--- src/rtl/microsequencer.sv ---
// Microprogrammed control unit for the multicycle MIPS datapath.
// A registered micro-PC indexes a 13-word control store. Each micro-word
// supplies the datapath control fields and a next-address mode: sequential,
// dispatch-1, dispatch-2 or return-to-fetch. Outputs are Moore-style; they
// depend on the registered micro-PC, plus Zero for PCEn. During reset and
// stall cycles the write enables are suppressed.
module microsequencer #(
  parameter int unsigned OP_W  = 6,
  parameter int unsigned UPC_W = 4
) (
  input  logic             CLK,
  input  logic             NRESET,
  input  logic [OP_W-1:0]  Op,
  input  logic             Zero,
  input  logic             Stall,
  output logic             MemWrite,
  output logic             IRWrite,
  output logic             RegWrite,
  output logic             PCEn,
  output logic             IorD,
  output logic             RegDst,
  output logic             MemtoReg,
  output logic             ALUSrcA,
  output logic [1:0]       ALUSrcB,
  output logic [1:0]       ALUOp,
  output logic [1:0]       PCSrc,
  output logic             InstrDone,
  output logic             Illegal,
  output logic [UPC_W-1:0] uPC
);

  // Next-address control carried in each micro-word
  typedef enum logic [1:0] {
    NaNext  = 2'd0,
    NaDisp1 = 2'd1,
    NaDisp2 = 2'd2,
    NaFetch = 2'd3
  } next_mode_e;

  // Control-store addresses
  localparam logic [UPC_W-1:0] UA_FETCH   = UPC_W'(0);
  localparam logic [UPC_W-1:0] UA_DECODE  = UPC_W'(1);
  localparam logic [UPC_W-1:0] UA_MEMADR  = UPC_W'(2);
  localparam logic [UPC_W-1:0] UA_MEMRD   = UPC_W'(3);
  localparam logic [UPC_W-1:0] UA_MEMWB   = UPC_W'(4);
  localparam logic [UPC_W-1:0] UA_MEMWR   = UPC_W'(5);
  localparam logic [UPC_W-1:0] UA_EXECUTE = UPC_W'(6);
  localparam logic [UPC_W-1:0] UA_ALUWB   = UPC_W'(7);
  localparam logic [UPC_W-1:0] UA_BRANCH  = UPC_W'(8);
  localparam logic [UPC_W-1:0] UA_ADDIEX  = UPC_W'(9);
  localparam logic [UPC_W-1:0] UA_ADDIWB  = UPC_W'(10);
  localparam logic [UPC_W-1:0] UA_JUMP    = UPC_W'(11);
  localparam logic [UPC_W-1:0] UA_ILLEGAL = UPC_W'(12);

  // Opcodes recognised by the dispatch tables
  localparam logic [OP_W-1:0] OP_LW    = OP_W'(6'b100011);
  localparam logic [OP_W-1:0] OP_SW    = OP_W'(6'b101011);
  localparam logic [OP_W-1:0] OP_RTYPE = OP_W'(6'b000000);
  localparam logic [OP_W-1:0] OP_BEQ   = OP_W'(6'b000100);
  localparam logic [OP_W-1:0] OP_ADDI  = OP_W'(6'b001000);
  localparam logic [OP_W-1:0] OP_J     = OP_W'(6'b000010);

  logic [UPC_W-1:0] r_upc;

  // Decoded micro-word fields
  logic       w_pcwrite;
  logic       w_branch;
  logic       w_memwrite;
  logic       w_irwrite;
  logic       w_regwrite;
  logic       w_iord;
  logic       w_regdst;
  logic       w_memtoreg;
  logic       w_alusrca;
  logic [1:0] w_alusrcb;
  logic [1:0] w_aluop;
  logic [1:0] w_pcsrc;
  logic       w_illegal;
  next_mode_e w_mode;

  logic [UPC_W-1:0] w_disp1;
  logic [UPC_W-1:0] w_disp2;
  logic [UPC_W-1:0] w_upc_next;

  // Control store: micro-word lookup for the current micro-PC
  always_comb begin
    w_pcwrite  = 1'b0;
    w_branch   = 1'b0;
    w_memwrite = 1'b0;
    w_irwrite  = 1'b0;
    w_regwrite = 1'b0;
    w_iord     = 1'b0;
    w_regdst   = 1'b0;
    w_memtoreg = 1'b0;
    w_alusrca  = 1'b0;
    w_alusrcb  = 2'b00;
    w_aluop    = 2'b00;
    w_pcsrc    = 2'b00;
    w_illegal  = 1'b0;
    w_mode     = NaFetch;
    case (r_upc)
      UA_FETCH: begin
        w_irwrite = 1'b1;
        w_pcwrite = 1'b1;
        w_alusrcb = 2'b01;
        w_mode    = NaNext;
      end
      UA_DECODE: begin
        w_alusrcb = 2'b11;
        w_mode    = NaDisp1;
      end
      UA_MEMADR: begin
        w_alusrca = 1'b1;
        w_alusrcb = 2'b10;
        w_mode    = NaDisp2;
      end
      UA_MEMRD: begin
        w_iord = 1'b1;
        w_mode = NaNext;
      end
      UA_MEMWB: begin
        w_regwrite = 1'b1;
        w_memtoreg = 1'b1;
      end
      UA_MEMWR: begin
        w_iord     = 1'b1;
        w_memwrite = 1'b1;
      end
      UA_EXECUTE: begin
        w_alusrca = 1'b1;
        w_aluop   = 2'b10;
        w_mode    = NaNext;
      end
      UA_ALUWB: begin
        w_regdst   = 1'b1;
        w_regwrite = 1'b1;
      end
      UA_BRANCH: begin
        w_alusrca = 1'b1;
        w_aluop   = 2'b01;
        w_pcsrc   = 2'b01;
        w_branch  = 1'b1;
      end
      UA_ADDIEX: begin
        w_alusrca = 1'b1;
        w_alusrcb = 2'b10;
        w_mode    = NaNext;
      end
      UA_ADDIWB: begin
        w_regwrite = 1'b1;
      end
      UA_JUMP: begin
        w_pcsrc   = 2'b10;
        w_pcwrite = 1'b1;
      end
      // ILLEGAL, and the unreachable addresses 13..15 which alias to it
      default: begin
        w_illegal = 1'b1;
      end
    endcase
  end

  // Dispatch-1 table, consulted from DECODE
  always_comb begin
    case (Op)
      OP_LW, OP_SW: w_disp1 = UA_MEMADR;
      OP_RTYPE:     w_disp1 = UA_EXECUTE;
      OP_BEQ:       w_disp1 = UA_BRANCH;
      OP_ADDI:      w_disp1 = UA_ADDIEX;
      OP_J:         w_disp1 = UA_JUMP;
      default:      w_disp1 = UA_ILLEGAL;
    endcase
  end

  // Dispatch-2 table, consulted from MEMADR; non-memory ops trap defensively
  always_comb begin
    case (Op)
      OP_LW:   w_disp2 = UA_MEMRD;
      OP_SW:   w_disp2 = UA_MEMWR;
      default: w_disp2 = UA_ILLEGAL;
    endcase
  end

  // Next micro-address selection
  always_comb begin
    w_upc_next = UA_FETCH;
    case (w_mode)
      NaNext:  w_upc_next = r_upc + UPC_W'(1);
      NaDisp1: w_upc_next = w_disp1;
      NaDisp2: w_upc_next = w_disp2;
      default: w_upc_next = UA_FETCH;
    endcase
  end

  // Micro-PC register; reset wins over stall, stall freezes sequencing
  always_ff @(posedge CLK) begin
    if (NRESET) begin
      r_upc <= UA_FETCH;
    end else if (!Stall) begin
      r_upc <= w_upc_next;
    end
  end

  // Output gating: reset forces FETCH selects and kills all enables;
  // stall kills state-changing enables but leaves selects and Illegal alone
  always_comb begin
    if (NRESET) begin
      MemWrite  = 1'b0;
      IRWrite   = 1'b0;
      RegWrite  = 1'b0;
      PCEn      = 1'b0;
      InstrDone = 1'b0;
      Illegal   = 1'b0;
      IorD      = 1'b0;
      RegDst    = 1'b0;
      MemtoReg  = 1'b0;
      ALUSrcA   = 1'b0;
      ALUSrcB   = 2'b01;
      ALUOp     = 2'b00;
      PCSrc     = 2'b00;
    end else begin
      MemWrite  = w_memwrite & ~Stall;
      IRWrite   = w_irwrite & ~Stall;
      RegWrite  = w_regwrite & ~Stall;
      PCEn      = (w_pcwrite | (w_branch & Zero)) & ~Stall;
      InstrDone = (w_mode == NaFetch) & ~Stall;
      Illegal   = w_illegal;
      IorD      = w_iord;
      RegDst    = w_regdst;
      MemtoReg  = w_memtoreg;
      ALUSrcA   = w_alusrca;
      ALUSrcB   = w_alusrcb;
      ALUOp     = w_aluop;
      PCSrc     = w_pcsrc;
    end
  end

  assign uPC = r_upc;

endmodule

--- config.mk ---
export PLATFORM = ihp-sg13g2
export DESIGN_NAME = microsequencer
export DESIGN_NICKNAME = d
export VERILOG_FILES = /design/src/rtl/microsequencer.sv
export SDC_FILE = /design/constraint.sdc
export NUM_CORES = 1
export LEC_CHECK = 0
export BUFFER_PORTS_ARGS = -buffer_cell sg13g2_buf_2
export CORE_AREA = 18 18 81 84
export CTS_BUF_LIST = sg13g2_buf_8 sg13g2_buf_16
export DETAILED_ROUTE_END_ITERATION = 10
export DIE_AREA = 0 0 99 102
export GPL_TIMING_DRIVEN = 0
export PLACE_DENSITY = 0.6
export SYNTH_ARGS = -nofsm -noshare
export SYNTH_HDL_FRONTEND = slang
export SYNTH_SLANG_ARGS = --single-unit
export TNS_END_PERCENT = 1
--- constraint.sdc ---
create_clock -name CLK -period 1.46 [get_ports CLK]
set_clock_uncertainty 0.05 [all_clocks]
set_input_delay 0.146 -clock CLK [delete_from_list [all_inputs] [get_ports CLK]]
set_output_delay 0.146 -clock CLK [all_outputs]
set_load 0.01 [all_outputs]
# Word level (Yosys, flattened, before mapping)
# Cells that the tools add are included.
[op_classes]
addsub = 1
eq_ne = 19
n_mux = 30
bitwise = 8
n_reduce_logical = 11
[ops]
columns = ["op", "n"]
rows = [
  ["2-to-1 mux 1 bit", 20],
  ["case mux 4 bit (5 select lines)", 1],
  ["equality test 4 x 3 -> 1 bit (second input constant)", 4],
  ["equality test 4 bit (second input constant)", 4],
  ["equality test 6 bit (second input constant)", 2],
  ["case mux 2 bit (3 select lines)", 2],
  ["case mux 4 bit (3 select lines)", 1],
  ["OR reduction 12 bit", 1],
  ["equality test 4 x 2 -> 1 bit (second input constant)", 2],
  ["case mux 2 bit (2 select lines)", 2],
  ["case mux 4 bit (2 select lines)", 1],
  ["OR reduction 2 bit", 4],
  ["OR reduction 4 bit", 2],
  ["AND 1 bit", 6],
  ["equality test 6 x 2 -> 1 bit (second input constant)", 1],
  ["equality test 6 x 3 -> 1 bit (second input constant)", 1],
  ["equality test 6 x 4 -> 1 bit (second input constant)", 1],
  ["logical NOT 6 bit", 1],
  ["2-to-1 mux 2 bit", 3],
  ["adder 4 x 1 -> 4 bit (second input constant)", 1],
  ["equality test 2 bit (second input constant)", 2],
  ["equality test 4 x 1 -> 1 bit (second input constant)", 1],
  ["logical NOT 4 bit", 1],
  ["OR reduction 3 bit", 1],
  ["4 further kinds", 4],
]
[totals]
ff_bits = 4
output_inout_bits = 20
word_cells = 70

# Longest topological paths before layout
[depth]
word_depth = 6
ltp_mapped = 5
mapped_depth_nobuf = 4

# Worst setup path after synthesis
# OpenSTA, ideal clock, no wires.
[synth_path]
path_type = "register -> output"
start = "register r_upc[1], in the netlist uPC[1]"
end = "output port PCEn"
arrival_ps = 752
required_time_ps = 1264
path_slack_ps = 512
path_stages_with_launch = 5
path_cell_list = "dfrbpq_1 buf_1 and2_1 a21oi_1 nor3_1"
[synth_via]
elab_chain_cells = 6
elab_cells_between_ends = 10
cone_classes = "eq/ne: 2; mux: 3; bitwise: 3; reduce/logical: 2"
[synth_rtl]
columns = ["element", "line_no", "rtl"]
rows = [
  ["start: declaration", "63", "logic [UPC_W-1:0] r_upc;"],
  ["start signal: assignment", "200", "r_upc <= w_upc_next;"],
  ["equality test 4 bit or logical NOT 4 bit (tied branches)", "101", "case (r_upc)"],
  ["OR reduction 2 bit (no line) or 2-to-1 mux 1 bit (tied branches)", "n/a", ""],
  ["2-to-1 mux 1 bit or AND 1 bit (tied branches)", "101, 225", ""],
  ["bitwise OR 1 bit *", "225", "PCEn = (w_pcwrite | (w_branch & Zero)) & ~Stall;"],
  ["AND 1 bit *", "225", ""],
  ["2-to-1 mux 1 bit *", "207", "if (NRESET) begin"],
  ["end: declaration", "19", "output logic PCEn,"],
]
# Mark *: on every way between the ends. The rest lies on a longest branch, timed or not.

# Final worst setup path
# Ends and elaborated chain as after synthesis.

==> qor.txt <==
Final min period = 1.29 ns
Critical-path cell list = buf_1 -> buf_1 -> and2_1 -> a21oi_1 -> nor3_1 -> buf_2
Final instance area = 1490 sq um
Grt peak-use layer = Metal2
Netlist cell types = 29
Mux contribution to synthesized area = 0%
Max rail drop VDD = 0.00221 V
Placed Cells = 134
Htree depth = 1
DR WL Metal3 = 1400 um
Metal4 Usage GRT = 0%
Post-CTS setup buffers = 0
Vias post-DR = 795
Grt total ovfl = 0
Hold_ws = 0.155 ns
CTS max path bufs = 2
Simple-Gate Fraction of Synth Area = 52.2%
Core area = 4010 sq um
Final Setup Violations = 0
Routability cong. = 0.513
Flops & latches, synth = 4
Post-Synthesis Cells = 98
Max-Cap Viols = 0
Delay-heaviest family, CP = buffers and inverters
Critical path data required time = 1.26 ns
Commonest non-fill, non-tap cell in the layout = buf_2
LEAKAGE = 162 nW
Via density = 5.80
Post_cts resized = 0
Syn Std Cell Area = 1100 sq um
Final core utilization = 37.1%
Clock Latency Late Sink = 0.12 ns
Slew margin rel. = 92.3%
DIE AREA = 10100 sq um
Std cell rows = 17
Post-Route WL = 3110 um
Cts bufs inserted = 3
Die X = 99 um
Layout cell share with drive strength beyond 1 = 25.5%
Antenna Violating Nets Remaining = 0
Antenna cells = 0
GR Metal2 Demand/Resource = 11.3%
Number of iterations in the first detailed-routing pass = 4
I/O Buffers = 27
Mapped Avg Cell Area = 11.3 sq um
Worst-path clk slew = 0.02 ns
CTS Hold Bufs = 0
Die height = 102 um
Placement Cell Area = 1420 sq um
GR Util All Layers = 4.47%
Initial Util = 27.6%
PwrDens = 326 nW/um^2
Vias in the first global route = 857
Max stage delay cell, worst path = dfrbpq_1
Metal4 wire length = 43 um
CP max FO = 8
Class of the worst hold path = in2reg
Main combinational cell family by area after synthesis = simple AND/OR/NAND/NOR gates
Compound-Gate Fraction of Synth Area = 18.2%
GR Util Metal3 = 7.02%
Final non-filler cell total = 137
CTS root buf = buf_8
Routed len/inst = 22.7 um
Final #Nets = 149
Clk sinks = 4
Setup crit end kind = output pin
Area grow syn2layout = 34.5%
RSZ-0062 raised after global routing = false
Status = finished clean
Hold Vio Cnt, Final = 0
Largest stage delay on the critical path = 0.26 ns
Final Cycle Share = 88.6%
Worst path buffer plus inverter count = 3
# Taps = 0
TritonCTS clock tree = done
Largest net degree at the start of global routing = 9
Slew Viols, Final = 0
DRC viols = 0
Ys flop type = dfrbpq_1
1st-iter DRT viols = 97
Detailed placer's ending HPWL = 2530 um
WP data arrival = 1.10 ns
Maximum clock frequency = 0.773 GHz
Most common cell on crit path = buf_1
Initial antenna violation count = 0
Max reg flops = 4
Final TNS setup = 0 ns
Sequential area share after synthesis = 17.7%
Startpoint Class = flip-flop
Max-fanout violation count = 0
Critical path class = reg2out
Commonest cells after routing, fill and taps aside = 28 x buf_2, 12 x nor2_1, 10 x buf_1
Yosys warns = 1
Ports = 30
Routed Metal2 length = 1670 um
First-pass GRT wire length = 5180 um
XOR/XNOR Fraction of Synth Area = 2.63%
Worst slew pin tran = 0.192 ns
## area by class of cell
type                    instances  area [sq um]
multi-input cells              81           807
inverters                       5          27.2
tie cells                       4          29.0
fillers                       279          2520
plain buffers                   7          67.1
repair buffers                 33           288
clock buffers                   3          70.8
flip-flops and latches          4           196
## logic make-up after synthesis
group	after synthesis
AOI/OAI and AO/OA	18
buffers and inverters	12
DFF	4
other	1
and+or+nand+nor	61
xor gates and xnor gates	2
## through the flow
| step | power, mW | worst slack (ns) |
|---|---|---|
| finish | 0.484 | 0.167 |
| global route | 0.511 | 0.0445 |
| CTS | 0.486 | 0.166 |
| detailed placement | 0.294 | 0.298 |
| global placement | 0.289 | 0.336 |
| floorplan | 0.244 | 0.512 |
## layer usage
metal / share of wire (%) / vias up
Metal4: 1.4 / 0
Metal5: 0 / -
Metal3: 45 / 15
Metal2: 54 / 359
Metal1: - / 421
## synth_stat cells, types with 4 or more instances
library cell	n	area [sq um]
a21oi_1	5	45.4
a221oi_1	5	72.6
and2_1	6	54.4
buf_1	4	29.0
dfrbpq_1	4	196
inv_1	5	27.2
nand2_1	5	36.3
nand2b_1	6	54.4
nor2_1	12	87.1
nor2b_1	6	54.4
nor3_1	7	63.5
o21ai_1	4	36.3
## where the power goes
| group | internal [mW] | switching [mW] |
|---|---|---|
| Combinational | 0.0580 | 0.0711 |
| Sequential | 0.158 | 0.00748 |
| Clock | 0.150 | 0.0393 |
## worst paths after layout
kind / depth (start not counted) / to / slack [ns] / startpoint
setup / recovery: 6 / PCEn / 0.17 / uPC[1]$_SDFFE_PP0N_
hold / removal: 2 / uPC[0]$_SDFFE_PP0N_ / 0.16 / Stall
setup reg to reg: 5 / uPC[1]$_SDFFE_PP0N_ / 0.33 / uPC[1]$_SDFFE_PP0N_
hold reg to reg: 2 / uPC[0]$_SDFFE_PP0N_ / 0.39 / uPC[0]$_SDFFE_PP0N_
No activity file was read; power rests on OpenSTA's default activity.
